[src/rtl/tristate_bus_arbiter.sv]
// Round-robin arbiter driving the enables of N tristate buffers on one shared bus.
// Limits each tenure to MAX_HOLD cycles and inserts TURN_CYC idle cycles between owners.
module tristate_bus_arbiter #(
    parameter int N        = 4,
    parameter int MAX_HOLD = 8,
    parameter int TURN_CYC = 1
) (
    input  logic                 clk,
    input  logic                 rst_n,
    input  logic [N-1:0]         req,
    output logic [N-1:0]         sel,
    output logic [N-1:0]         grant,
    output logic [$clog2(N)-1:0] owner,
    output logic                 bus_busy,
    output logic                 timeout
);

    localparam int OW = $clog2(N);
    localparam int HW = $clog2(MAX_HOLD + 1);
    localparam int TW = $clog2(TURN_CYC + 1);

    localparam logic [1:0] IDLE  = 2'd0;
    localparam logic [1:0] GRANT = 2'd1;
    localparam logic [1:0] TURN  = 2'd2;

    logic [1:0]    state_r, state_s;
    logic [N-1:0]  sel_r, sel_s;
    logic [OW-1:0] owner_r, owner_s;
    logic [OW-1:0] last_r, last_s;
    logic [HW-1:0] hold_r, hold_s;
    logic [TW-1:0] turn_r, turn_s;
    logic          busy_r, busy_s;
    logic          timeout_r, timeout_s;
    logic          found_s;
    logic [OW-1:0] pick_s;
    logic [N-1:0]  onehot_s;

    // Round-robin search starting just after the most recent owner
    always_comb begin
        found_s = 1'b0;
        pick_s  = '0;
        for (int k = 1; k <= N; k++) begin
            if (!found_s && req[OW'((int'(last_r) + k) % N)]) begin
                found_s = 1'b1;
                pick_s  = OW'((int'(last_r) + k) % N);
            end else begin
                found_s = found_s;
            end
        end
        onehot_s = {{(N-1){1'b0}}, 1'b1} << pick_s;
    end

    // Next-state and next-output computation for the IDLE/GRANT/TURN machine
    always_comb begin
        state_s   = state_r;
        sel_s     = sel_r;
        owner_s   = owner_r;
        last_s    = last_r;
        hold_s    = hold_r;
        turn_s    = turn_r;
        busy_s    = busy_r;
        timeout_s = 1'b0;
        case (state_r)
            IDLE: begin
                if (found_s) begin
                    state_s = GRANT;
                    sel_s   = onehot_s;
                    owner_s = pick_s;
                    busy_s  = 1'b1;
                    hold_s  = HW'(1);
                end else begin
                    state_s = IDLE;
                end
            end
            GRANT: begin
                // Release on request drop or tenure expiry; expiry is the only case req is still high
                if (!req[owner_r] || (hold_r == HW'(MAX_HOLD))) begin
                    state_s   = TURN;
                    sel_s     = '0;
                    owner_s   = '0;
                    busy_s    = 1'b0;
                    last_s    = owner_r;
                    hold_s    = '0;
                    turn_s    = TW'(1);
                    timeout_s = req[owner_r];
                end else begin
                    hold_s = hold_r + HW'(1);
                end
            end
            TURN: begin
                if (turn_r == TW'(TURN_CYC)) begin
                    turn_s = '0;
                    if (found_s) begin
                        state_s = GRANT;
                        sel_s   = onehot_s;
                        owner_s = pick_s;
                        busy_s  = 1'b1;
                        hold_s  = HW'(1);
                    end else begin
                        state_s = IDLE;
                    end
                end else begin
                    turn_s = turn_r + TW'(1);
                end
            end
            default: begin
                state_s = IDLE;
                sel_s   = '0;
                owner_s = '0;
                busy_s  = 1'b0;
                hold_s  = '0;
                turn_s  = '0;
            end
        endcase
    end

    // State and output registers; reset releases the bus immediately
    always_ff @(posedge clk or negedge rst_n) begin
        if (!rst_n) begin
            state_r   <= IDLE;
            sel_r     <= '0;
            owner_r   <= '0;
            last_r    <= OW'(N - 1);
            hold_r    <= '0;
            turn_r    <= '0;
            busy_r    <= 1'b0;
            timeout_r <= 1'b0;
        end else begin
            state_r   <= state_s;
            sel_r     <= sel_s;
            owner_r   <= owner_s;
            last_r    <= last_s;
            hold_r    <= hold_s;
            turn_r    <= turn_s;
            busy_r    <= busy_s;
            timeout_r <= timeout_s;
        end
    end

    assign sel      = sel_r;
    assign grant    = sel_r;
    assign owner    = owner_r;
    assign bus_busy = busy_r;
    assign timeout  = timeout_r;

endmodule

[config.mk]
export PLATFORM = ihp-sg13g2
export DESIGN_NAME = tristate_bus_arbiter
export DESIGN_NICKNAME = d
export VERILOG_FILES = /design/src/rtl/tristate_bus_arbiter.sv
export SDC_FILE = /design/constraint.sdc
export NUM_CORES = 1
export LEC_CHECK = 0
export BUFFER_PORTS_ARGS = -buffer_cell sg13g2_buf_2
export CAP_MARGIN = 20
export CORE_ASPECT_RATIO = 0.8
export CORE_MARGIN = 18
export CORE_UTILIZATION = 30
export DETAILED_ROUTE_END_ITERATION = 7
export PLACE_DENSITY = 0.5
export SETUP_SLACK_MARGIN = 0.02
export SLEW_MARGIN = 20
export SYNTH_ARGS = -nofsm -noshare
export SYNTH_HDL_FRONTEND = slang
export SYNTH_SLANG_ARGS = --single-unit
[constraint.sdc]
create_clock -name clk -period 1.1 [get_ports clk]
set_input_delay 0.33 -clock clk [delete_from_list [all_inputs] [get_ports clk]]
set_output_delay 0.33 -clock clk [all_outputs]
set_load 0.05 [all_outputs]
* Word level (Yosys, flattened, before mapping)
Index checks and enable logic that the tools add are counted.
** Word-level totals
- Input bits :: 6
- Register bits after elaboration :: 17
- Output and inout bits :: 12
** Operators by class
- Bitwise gates (word level) :: 1
- Muxes and demuxes :: 47
- $add $sub $neg :: 6
- Shift operators :: 1
- Eq/ne operators :: 5
- Reduce and logical (&&, ||, !) cells :: 12
- Magnitude comparators :: 5
** Operators with widths (number)
- $mux W4 :: 6
- $pmux W4 S3 :: 2
- $mux W1 :: 21
- $mux W2 :: 9
- $lt A2 B4 Y1 const B :: 4
- $pmux W2 S3 :: 2
- $bmux W1 S2 :: 5
- $pmux W1 S3 :: 2
- $reduce_and A2 Y1 :: 3
- $add A2 B1 Y2 const B :: 2
- $add A2 B2 Y2 const B :: 2
- $add A4 B1 Y4 const B :: 1
- $eq A4 B4 Y1 const B :: 1
- $logic_not A1 Y1 :: 4
- $ne A2 B2 Y1 const B :: 2
- $shl A1 B2 Y4 const A :: 1
- $logic_and A1 B1 Y1 :: 3
- $lt A2 B3 Y1 const B :: 1
- $eq A2 B1 Y1 const B :: 1
- $eq A2 B2 Y1 const B :: 1
- $logic_not A2 Y1 :: 1
- $add A1 B1 Y1 const B :: 1
- $logic_or A1 B1 Y1 :: 1
- $not A1 Y1 :: 1

* Longest topological paths before layout
Gate-level depths: netlist of run 1.
- Word-level depth :: 18
- Depth in mapped cells :: 5

* Least setup slack after synthesis of run 1
No wires, ideal clock.
- Kind :: register -> register
- Start point :: register owner_r[0], in the netlist owner[0]
- End point :: register last_r[1]
- Clock period less this slack :: 1147 ps
- Library setup time :: 119 ps
- Slack :: -47 ps
- Data arrival time :: 1028 ps
- Data required time :: 981 ps
- Buffers on the path :: 0
- Stages on the path, launching flop included :: 4
- Cells stage by stage :: dfrbpq_1 > mux4_1 > a21o_2 > mux2_1
** On the way
- Cells in the longest elaborated chain, start to end :: 5
** RTL lines
- start: declaration :: line 28 : logic [OW-1:0] owner_r, owner_s;
- start signal: assignment :: line 131 : owner_r <= owner_s;
- $bmux W1 S2 :: line 77 : if (!req[owner_r] || (hold_r == HW'(MAX_HOLD))) begin
- $mux W1 (implied by the code) :: line 77
- $logic_not A1 Y1 :: line 77
- $logic_or A1 B1 Y1 :: line 77
- $reduce_and A2 Y1 (no line)
- end signal: assignment :: line 123 : last_r <= OW'(N - 1);
- end signal: assignment :: line 132 : last_r <= last_s;
- end: declaration :: line 29 : logic [OW-1:0] last_r, last_s;
No other way between the ends. The select of a mux whose other input is x is not followed.
A chain may end at the register's enable or synchronous reset.

* Final worst setup path of run 1
- Start point :: input req[1]
- End point :: register owner_r[1], in the netlist owner[1]
** On the way
- Cells in the longest elaborated chain, start to end :: 16
** RTL lines
- start: declaration :: line 10 : input logic [N-1:0] req,
- $bmux W1 S2 :: line 43 : if (!found_s && req[OW'((int'(last_r) + k) % N)]) begin
- $mux W1 (implied by the code) (2 in a row) :: line 43
- $mux W1 :: line 43
- $logic_not A1 Y1 :: line 43
- $logic_and A1 B1 Y1 :: line 43
- $mux W1 :: line 43
- $logic_not A1 Y1 :: line 43
- $logic_and A1 B1 Y1 :: line 43
- $mux W1 :: line 43
- $logic_not A1 Y1 :: line 43
- $logic_and A1 B1 Y1 :: line 43
- $mux W2 or $mux W1 (tied branches) :: line 43
- $mux W2 :: line 65, 93
- $mux W2 :: line 91 : if (turn_r == TW'(TURN_CYC)) begin
- $pmux W2 S3 :: line 63 : case (state_r)
Several ways; a longest one is shown, not always the timed one. The select of a mux whose other input is x is not followed.

==> reports/qor.csv, run 1 <==
stage;metric;value;unit
sta;Worst Hold Margin;0.311;ns
placement;half-perimeter wire length after detailed placement;2900;µm
yosys;post-synthesis sequential area ratio;46.4;%
worst_setup_path;source of the worst register-to-register timing path;state_r[0];
yosys;#FFs+latches synth;17;
worst_setup_path;CP Capture Type;flip-flop;
worst_setup_path;worst reg-to-reg setup slack;0.14;ns
yosys;number of nets in the synthesized netlist;121;
status;outcome;finished clean;
placement;Placed Area;0.00205;mm²
worst_setup_path;CP arrival;1.03;ns
cts;number of clock buffers inserted by TritonCTS;5;
routing;detailed-route wire length per cell;24.4;µm
worst_setup_path;startpoint of the worst setup timing path;req[1];
cts;insertion delay to the later sink of the worst-skew pair;0.19;ns
routing;vias;956;
sta;Peak Freq;1030;MHz
pwr;total power density per cell area;1330;mW/mm²
layout;fillers;392;
worst_hold_path;hold crit path type;input port to async pin;
routing;violation count after the first detailed-route iteration;59;
cts;H-tree levels;2;
floorplanning;Die Outline Area;0.0129;mm²
floorplanning;starting utilization of the core area;30.7;%
sta;final cycle utilization of the critical path;88.6;%
floorplanning;tap cell instance count;0;
cts;hold buffer count at cts;0;
sta;final number of setup-violating endpoints;0;
cts;clock root cell;buf_4;
worst_setup_path;Worst Reg2Reg Path Length in Cells;4;
placement;GPL Wtd Cong;0.491;
routing;post-route DRC violation count;0;
worst_setup_path;crit path max fanout;8;
layout;Final Util;36.7;%
floorplanning;Core Region;0.00585;mm²
cts;maximum number of buffers from clock root to sink;2;
cts;post-cts gate resize count;0;
cts;clock transition at the registers of the reported paths;0.04;ns
global_route;maximum number of pins on one net before global-route repair;9;
layout;number of nets in the final layout;158;
yosys;per-instance average area after synthesis;15.6;µm²
pwr;largest voltage drop on the vdd net;9090;µV
floorplanning;number of standard-cell rows in the floorplan;18;
sta;actual slew at the worst max-slew pin;0.229;ns
global_route;wire length of the first global-routing pass;6080;µm
sta;headroom to the max-slew limit;90.9;%
layout;summed area of non-filler cells in the final layout;0.00214;mm²
worst_setup_path;Required @ worst endpoint;1.16;ns
placement;Placement Setup Slack;-0.0771;ns
layout;share of post-route cells with drive strength above 1;18.3;%
job;number of maximum-capacitance constraint violations;0;
routing;Initial DRT Pass Iterations;4;
routing;Metal3 Wirelength;1700;µm
floorplanning;top-level port count;18;
routing;via count normalized by instance count;6.25;
yosys;count of synthesis-stage warnings from yosys;1;
global_route;vias in the first global route;980;
layout;Layout Area Growth over Synthesis;19.3;%
sta;final slew viol count;0;
sta;final-report hold violation count;0;
sta;number of max-fanout violations in the final report;0;
routing;amount of wire on Metal4 after detailed routing;25;µm
worst_setup_path;crit path launch type;input port;
cts;count of buffers added by post-CTS timing repair for setup;0;
sta;Setup Skew;0.00232;ns
global_route;total track usage;4.35;%
layout;sequential standard cell area;835;µm²
layout;number of diodes added for antenna fixing;0;
cts;TritonCTS clock tree;built;
worst_setup_path;path type of the worst setup path;input port to flip-flop;
sta;setup repair after global routing missed its margin;false;
worst_setup_path;capture instance of the worst register-to-register path;hold_r[3];
floorplanning;DIE WIDTH;123;µm
yosys;number of standard cells after synthesis;115;
yosys;area of the mapped netlist;0.00180;mm²
routing;wire length reported by the detailed router;3730;µm
worst_setup_path;CP endpoint;owner[1];
sta;final critical-path setup slack;0.125;ns
pwr;static leakage;238;nW
sta;time the final worst path needs with I/O delays and setup;0.975;ns
global_route;remaining global-route overflow;0;
global_route;number of antenna violations at the first check in global routing;0;
routing;number of routed nets with antenna violations;0;
layout;area of the multi-input gates;894;µm²
yosys;dominant synthesized flop cell;dfrbpq_1;
cts;count of clock tree sinks;17;
floorplanning;Die Height;105;µm
routing;Metal2 routed wirelength after detailed routing;2000;µm
yosys;number of library cell types mapped by synthesis;25;
placement;Port Buffer Count;17;
pwr;Design Power;0.00284;W
-- registers in the layout, summed over array words and instances, names as in the netlist --
name and flops:
state_r 2, grant 4, hold_r 4, timeout 1, owner 2, turn_r 1, last_r 2, bus_busy 1
-- placed cells by master (no fill, tap or decap) --
cell / Yosys / layout
nor3_1: 1 / 1
buf_4: 0 / 5
o21ai_1: 18 / 18
a21o_2: 1 / 1
and4_1: 1 / 1
dfrbpq_1: 17 / 16
inv_1: 6 / 9
nand2b_1: 4 / 4
nor2_1: 6 / 6
mux4_1: 1 / 1
and2_1: 2 / 2
or4_1: 1 / 1
a22oi_1: 6 / 6
dfrbpq_2: 0 / 1
nor2b_1: 6 / 6
a221oi_1: 1 / 1
or2_1: 1 / 1
mux2_1: 3 / 3
or3_1: 2 / 2
nand3b_1: 6 / 6
a21o_1: 2 / 2
nor4_1: 1 / 1
nand2_1: 9 / 9
nand3_1: 3 / 3
buf_1: 5 / 14
xnor2_1: 1 / 1
buf_2: 0 / 21
a21oi_1: 11 / 11
-- Yosys cell counts (2+ instances only) --
library cell / instances / area share, %
a21oi_1: 11 / 5.6
and2_1: 2 / 1.0
a21o_1: 2 / 1.4
inv_1: 6 / 1.8
nand2b_1: 4 / 2.0
buf_1: 5 / 2.0
a22oi_1: 6 / 3.6
nand3b_1: 6 / 4.2
o21ai_1: 18 / 9.1
mux2_1: 3 / 3.0
dfrbpq_1: 17 / 46
nor2_1: 6 / 2.4
nand2_1: 9 / 3.6
nand3_1: 3 / 1.5
nor2b_1: 6 / 3.0
or3_1: 2 / 1.4
-- how the worst min path moves through the flow --
stage                      endpoint  slack, ns  depth (start not counted)
after detailed placement   bus_busy       0.31                          2
after global placement     bus_busy       0.30                          2
after CTS                 hold_r[1]       0.31                          1
final                     hold_r[1]       0.31                          1
after floorplan           hold_r[3]       0.28                          2
after global routing      hold_r[1]       0.30                          1
-- routing by layer --
metal,vias to the layer above,GRT usage (%),share of wire [%]
Metal2,452,11.2,54
Metal3,6,6.84,46
Metal1,498,-,-
Metal5,-,0,0
Metal4,0,0,0.67
-- critical path, stage by stage --
cell,delay [ns]
buf_2,0.09
or4_1,0.24
a21oi_1,0.09
buf_2,0.13
a21oi_1,0.05
o21ai_1,0.10
-- stage by stage --
| step | setup TNS (ns) | cells |
|---|---|---|
| floorplan | 0 | 115 |
| global placement | -0.380 | 145 |
| detailed placement | -0.629 | 145 |
| CTS | 0 | 153 |
| global route | 0 | 153 |
| finish | 0 | 153 |
-- power breakdown --
group          internal, W  switching, W
Clock             0.000175      0.000153
Combinational     0.000434      0.000730
Sequential         0.00118      0.000169
Total              0.00179       0.00105
-- cell type report --
class,instances,share of cell area (%)
inverters,6,1.52
multi-input cells,87,41.7
clock inverters,3,0.762
flip-flops and latches,17,38.9
repair buffers,35,13.6
clock buffers,5,3.39
-- cells by family after synthesis --
kind of cell | after synthesis | synth area share, %
buf+inv | 11 | 3.84
compound gates | 39 | 21.3
simple gates | 43 | 22.5
flops | 17 | 46.4
mux | 4 | 5.15
xor+xnor | 1 | 0.808
Power figures use the tool's default switching activity.
==> run 2: changes to the inputs <==
CORE_MARGIN = 20   (was 18)
==> run 2 against run 1 <==
  * Clock skew grew 0.00069 ns
  * Critical endpoint is now grant[1]
  * Sequential share of layout area decreased by 1.5 points
  * First-iteration DRC count increased by 54%
  * Register-to-register slack about the same
  * Sequential power barely moved
  * Critical path depth unchanged
==> reports/qor.csv, run 2 (synthesis results as in run 1) <==
stage;metric;value;unit;change
sta;headroom to the max-slew limit;92.1;%;was 90.9%
sta;actual slew at the worst max-slew pin;0.199;ns;was 0.229 ns
floorplanning;Core Region;0.00552;mm²;was 0.00585 mm²
pwr;static leakage;212;nW;was 238 nW
floorplanning;Die Height;109;µm;was 105 µm
global_route;vias in the first global route;1009;;was 980
placement;GPL Wtd Cong;0.469;;was 0.491
routing;top layer reached by signal wires;Metal4;;unchanged
routing;Initial DRT Pass Iterations;4;;unchanged
cts;clock root cell;buf_4;;unchanged
layout;most common library cell in the layout ignoring fill and taps;buf_1;;was buf_2
worst_setup_path;crit path launch type;input port;;unchanged
sta;final critical-path setup slack;0.123;ns;was 0.125 ns
worst_hold_path;hold crit path type;input port to async pin;;unchanged
worst_setup_path;slowest cell delay on critical path;0.20;ns;was 0.24 ns
sta;time the final worst path needs with I/O delays and setup;0.977;ns;was 0.975 ns
placement;Port Buffer Count;17;;unchanged
routing;wire length reported by the detailed router;3820;µm;was 3730 µm
floorplanning;Die Outline Area;0.0138;mm²;was 0.0129 mm²
layout;commonest non-fill, non-tap cells in the layout;buf_1 (24), buf_2 (21), o21ai_1 (18);;was buf_2 (21), o21ai_1 (18), dfrbpq_1 (16)
pwr;total power density per cell area;1300;mW/mm²;was 1330 mW/mm²
worst_setup_path;crit path max fanout;7;;was 8
layout;number of nets in the final layout;169;;was 158
cts;count of clock tree sinks;17;;unchanged
layout;share of post-route cells with drive strength above 1;18.3;%;about the same
cts;insertion delay to the later sink of the worst-skew pair;0.19;ns;about the same
global_route;wire length of the first global-routing pass;6180;µm;was 6080 µm
layout;fillers;368;;was 392
layout;Final Util;40.4;%;was 36.7%
worst_setup_path;cells traversed along the worst timing path;buf_2 -> nor2b_1 -> a21o_1 -> a221oi_1 -> buf_2 -> o21ai_1;;was buf_2 -> or4_1 -> a21oi_1 -> buf_2 -> a21oi_1 -> o21ai_1
cts;TritonCTS clock tree;built;;unchanged
floorplanning;starting utilization of the core area;32.5;%;was 30.7%
cts;count of buffers added by post-CTS timing repair for setup;0;;unchanged
cts;clock transition at the registers of the reported paths;0.04;ns;about the same
worst_setup_path;slowest cell on the critical path;a221oi_1;;was or4_1
cts;H-tree levels;2;;unchanged
sta;Setup Skew;0.00301;ns;was 0.00232 ns
floorplanning;number of standard-cell rows in the floorplan;17;;was 18
floorplanning;tap cell instance count;0;;unchanged
layout;Layout Area Growth over Synthesis;24.2;%;was 19.3%
job;number of maximum-capacitance constraint violations;0;;unchanged
worst_setup_path;kind of cell with the highest combined delay on the critical path;compound AO/OA/AOI/OAI gates;;unchanged
worst_setup_path;CP arrival;1.05;ns;was 1.03 ns
sta;Peak Freq;1020;MHz;was 1030 MHz
routing;via count normalized by instance count;6.01;;was 6.25
worst_setup_path;sum of buffers and inverters on the critical path;2;;unchanged
global_route;total track usage;4.02;%;was 4.35%
routing;violation count after the first detailed-route iteration;91;;was 59
routing;Metal2 routed wirelength after detailed routing;1980;µm;was 2000 µm
sta;final number of setup-violating endpoints;0;;unchanged
routing;post-route DRC violation count;0;;unchanged
routing;number of routed nets with antenna violations;0;;unchanged
pwr;largest voltage drop on the vdd net;6970;µV;was 9090 µV
sta;final-report hold violation count;0;;unchanged
cts;number of clock buffers inserted by TritonCTS;5;;unchanged
status;outcome;finished clean;;unchanged
sta;final slew viol count;0;;unchanged
routing;amount of wire on Metal4 after detailed routing;28;µm;was 25 µm
sta;setup repair after global routing missed its margin;false;;unchanged
routing;vias;986;;was 956
global_route;number of antenna violations at the first check in global routing;0;;unchanged
layout;number of diodes added for antenna fixing;0;;unchanged
worst_setup_path;CP Capture Type;flip-flop;;unchanged
sta;number of max-fanout violations in the final report;0;;unchanged
worst_setup_path;Required @ worst endpoint;1.17;ns;was 1.16 ns
placement;half-perimeter wire length after detailed placement;3000;µm;was 2900 µm
routing;detailed-route wire length per cell;23.3;µm;was 24.4 µm
global_route;remaining global-route overflow;0;;unchanged
placement;Placement Setup Slack;-0.0719;ns;was -0.0771 ns
worst_setup_path;most repeated library cell on the critical path;buf_2;;
cts;maximum number of buffers from clock root to sink;2;;unchanged
sta;Worst Hold Margin;0.332;ns;was 0.311 ns
routing;Metal3 Wirelength;1810;µm;was 1700 µm
floorplanning;DIE WIDTH;127;µm;was 123 µm
sta;final cycle utilization of the critical path;88.8;%;was 88.6%
floorplanning;top-level port count;18;;unchanged
worst_setup_path;path type of the worst setup path;input port to flip-flop;;unchanged
global_route;maximum number of pins on one net before global-route repair;9;;unchanged
-- run 2: cell types whose count changed in the layout (fill, tap and decap cells not counted) --
cell,delta
buf_1,+10
buf_4,+1
dfrbpq_1,-1
dfrbpq_2,+1
-- run 2: what timing repair did --
item	4_1_cts	5_1_grt
setup endpoints to repair	0	1
resized for setup	0	1
hold buffers	0	0
-- run 2: path summary, 6_finish.rpt --
kind	from	endpoint	slack, ns	cells after the start
max in group asynchronous	rst_n	bus_busy	0.57	2
worst min-delay path	rst_n	hold_r[1]	0.33	1
min in group clk	hold_r[2]	hold_r[2]	0.33	2
worst max-delay path	req[3]	grant[1]	0.12	6
worst max register to register	owner[0]	grant[0]	0.13	4
worst min register to register	hold_r[2]	hold_r[2]	0.33	2
-- run 2: cell type report --
cell class / instances / area [µm²] / area share (%)
repair buffers: 46 / 379 / 17.0
flip-flops and latches: 17 / 836 / 37.5
multi-input cells: 87 / 894 / 40.1
clock buffers: 5 / 72.6 / 3.25
inverters: 6 / 32.7 / 1.46
clock inverters: 3 / 16.3 / 0.732
-- run 2: worst register-to-register path, stage delays in order, from the launching register on --
cell,delay (ns)
dfrbpq_2,0.23
mux4_1,0.29
buf_1,0.14
a22oi_1,0.12
o21ai_1,0.06
-- run 2: layer usage --
layer | global-route usage, % | up-vias
Metal1 | - | 522
Metal3 | 6.66 | 10
Metal2 | 9.77 | 454
Metal4 | 0 | 0
Metal5 | 0 | -
-- run 2: report_power, final --
part / switching (W) / internal (W) / total [W]
clock: 0.000154 / 0.000175 / 0.000329
combinational: 0.000754 / 0.000474 / 0.00123
sequential: 0.000153 / 0.00118 / 0.00133
total: 0.00106 / 0.00183 / 0.00289
-- run 2: metrics by stage --
| step | instance area, µm² | TNS [ns] | power (W) | std cells |
|---|---|---|---|---|
| final | 2230 | 0 | 0.00289 | 164 |
| after global routing | 2230 | 0 | 0.00307 | 164 |
| after CTS | 2230 | 0 | 0.00291 | 164 |
| after detailed placement | 2140 | -0.321 | 0.00257 | 156 |
| after global placement | 2140 | -0.367 | 0.00257 | 156 |
| after floorplan | 1800 | 0 | 0.00215 | 115 |
==> run 3: changes to the inputs <==
PLACE_DENSITY = default   (was 0.5)
==> run 3 against run 2 <==
  * Via count shrank 1.0%
  * Worst hold slack worse by 0.018 ns
  * Critical path depth down 1
  * Largest power group unchanged
  * Highest routed layer unchanged
  * First-iteration DRC count down 11%
==> reports/qor.csv, run 3 (synthesis results as in run 1) <==
stage;metric;value;unit;change
status;outcome;finished clean;;unchanged
pwr;largest voltage drop on the vdd net;19900;µV;was 6970 µV
placement;half-perimeter wire length after detailed placement;2990;µm;was 3000 µm
floorplanning;top-level port count;18;;unchanged
sta;number of max-fanout violations in the final report;0;;unchanged
global_route;maximum number of pins on one net before global-route repair;9;;unchanged
floorplanning;Core Region;0.00552;mm²;unchanged
sta;final slew viol count;0;;unchanged
cts;hold buffer count at cts;0;;unchanged
sta;time the final worst path needs with I/O delays and setup;0.964;ns;was 0.977 ns
pwr;total power density per cell area;1300;mW/mm²;about the same
cts;clock root cell;buf_4;;unchanged
sta;final-report hold violation count;0;;unchanged
worst_setup_path;Required @ worst endpoint;1.15;ns;was 1.17 ns
sta;headroom to the max-slew limit;91.5;%;was 92.1%
layout;Layout Area Growth over Synthesis;22.5;%;was 24.2%
worst_hold_path;hold crit path type;input port to async pin;;unchanged
worst_setup_path;startpoint of the worst setup timing path;last_r[1];;was req[3]
worst_setup_path;crit path max fanout;5;;was 7
floorplanning;number of standard-cell rows in the floorplan;17;;unchanged
placement;Port Buffer Count;17;;unchanged
sta;actual slew at the worst max-slew pin;0.213;ns;was 0.199 ns
routing;amount of wire on Metal4 after detailed routing;49;µm;was 28 µm
cts;H-tree levels;2;;unchanged
cts;post-cts gate resize count;0;;unchanged
layout;number of nets in the final layout;166;;was 169
worst_setup_path;source of the worst register-to-register timing path;last_r[1];;was owner[0]
sta;Peak Freq;1040;MHz;was 1020 MHz
layout;share of post-route cells with drive strength above 1;17.4;%;was 18.3%
floorplanning;Die Outline Area;0.0138;mm²;unchanged
worst_setup_path;path type of the worst setup path;flip-flop to flip-flop;;was input port to flip-flop
sta;Setup Skew;0.00253;ns;was 0.00301 ns
routing;violation count after the first detailed-route iteration;81;;was 91
cts;number of clock buffers inserted by TritonCTS;5;;unchanged
layout;most common library cell in the layout ignoring fill and taps;buf_1;;unchanged
routing;detailed-route wire length per cell;23.3;µm;about the same
routing;vias;976;;was 986
pwr;static leakage;215;nW;was 212 nW
layout;commonest non-fill, non-tap cells in the layout;buf_1 (22), buf_2 (21), o21ai_1 (18);;was buf_1 (24), buf_2 (21), o21ai_1 (18)
pwr;Design Power;0.00286;W;was 0.00289 W
worst_setup_path;CP arrival;1.02;ns;was 1.05 ns
routing;Initial DRT Pass Iterations;4;;unchanged
layout;fillers;363;;was 368
job;number of maximum-capacitance constraint violations;0;;unchanged
routing;post-route DRC violation count;0;;unchanged
global_route;vias in the first global route;1026;;was 1,009
placement;GPL Wtd Cong;0.489;;was 0.469
floorplanning;tap cell instance count;0;;unchanged
layout;number of diodes added for antenna fixing;0;;unchanged
worst_setup_path;CP Capture Type;flip-flop;;unchanged
cts;maximum number of buffers from clock root to sink;2;;unchanged
worst_setup_path;crit path launch type;flip-flop;;was input port
cts;clock transition at the registers of the reported paths;0.04;ns;about the same
global_route;number of antenna violations at the first check in global routing;0;;unchanged
floorplanning;Die Height;109;µm;unchanged
sta;final number of setup-violating endpoints;0;;unchanged
sta;final cycle utilization of the critical path;87.6;%;was 88.8%
cts;count of clock tree sinks;17;;unchanged
routing;number of routed nets with antenna violations;0;;unchanged
global_route;total track usage;3.92;%;was 4.02%
cts;TritonCTS clock tree;built;;unchanged
cts;insertion delay to the later sink of the worst-skew pair;0.19;ns;about the same
cts;count of buffers added by post-CTS timing repair for setup;0;;unchanged
routing;Metal3 Wirelength;1790;µm;was 1810 µm
global_route;remaining global-route overflow;0;;unchanged
sta;Worst Hold Margin;0.314;ns;was 0.332 ns
sta;setup repair after global routing missed its margin;false;;unchanged
global_route;wire length of the first global-routing pass;6120;µm;was 6180 µm
routing;via count normalized by instance count;6.06;;was 6.01
routing;Metal2 routed wirelength after detailed routing;1910;µm;was 1980 µm
floorplanning;DIE WIDTH;127;µm;unchanged
floorplanning;starting utilization of the core area;32.5;%;unchanged
routing;wire length reported by the detailed router;3740;µm;was 3820 µm
## run 3: report_power, final
| part | internal, W | total [W] | switching [W] |
|---|---|---|---|
| logic | 0.000457 | 0.00118 | 0.000728 |
| registers | 0.00118 | 0.00135 | 0.000172 |
| clock network | 0.000175 | 0.000327 | 0.000152 |
| total | 0.00181 | 0.00286 | 0.00105 |
## run 3: worst paths after layout
kind                             end  slack [ns]  depth (start not counted)
hold / removal             last_r[0]        0.31                          1
setup reg to reg            grant[0]        0.14                          5
max in group asynchronous   grant[0]        0.59                          2
hold reg to reg            hold_r[3]        0.32                          2
setup / recovery            grant[0]        0.14                          5
min in group clk           hold_r[3]        0.32                          2
## run 3: layout make-up
| type | instances | area [µm²] | share of cell area, % |
|---|---|---|---|
| clock buffers | 5 | 72.6 | 3.30 |
| clock inverters | 3 | 16.3 | 0.742 |
| inverters | 6 | 32.7 | 1.48 |
| multi-input cells | 87 | 894 | 40.6 |
| flip-flops and latches | 17 | 835 | 37.9 |
| repair buffers | 43 | 350 | 15.9 |
## run 3: worst max-delay path, stage by stage, from the launching register on
cell      delay [ns]
dfrbpq_1        0.23
buf_1           0.13
nand3b_1        0.09
and4_1          0.18
o21ai_1         0.10
o21ai_1         0.11
## run 3: layer usage
layer   track usage (%)  share of wire (%)
Metal3             6.89                 48
Metal5                0                  0
Metal2             9.03                 51
Metal4                0                1.3
## run 3: stage by stage
step	instances	setup TNS (ns)	area (µm²)	utilization [%]	setup WS [ns]
4_1_cts	161	0	2200	39.9	0.138
6_report	161	0	2200	39.9	0.136
3_5_place_dp	153	-0.154	2110	38.3	-0.0297
2_1_floorplan	115	0	1800	-	0.0661
5_1_grt	161	0	2200	39.9	0.0561
3_3_place_gp	153	-0.0927	2110	38.3	-0.0224
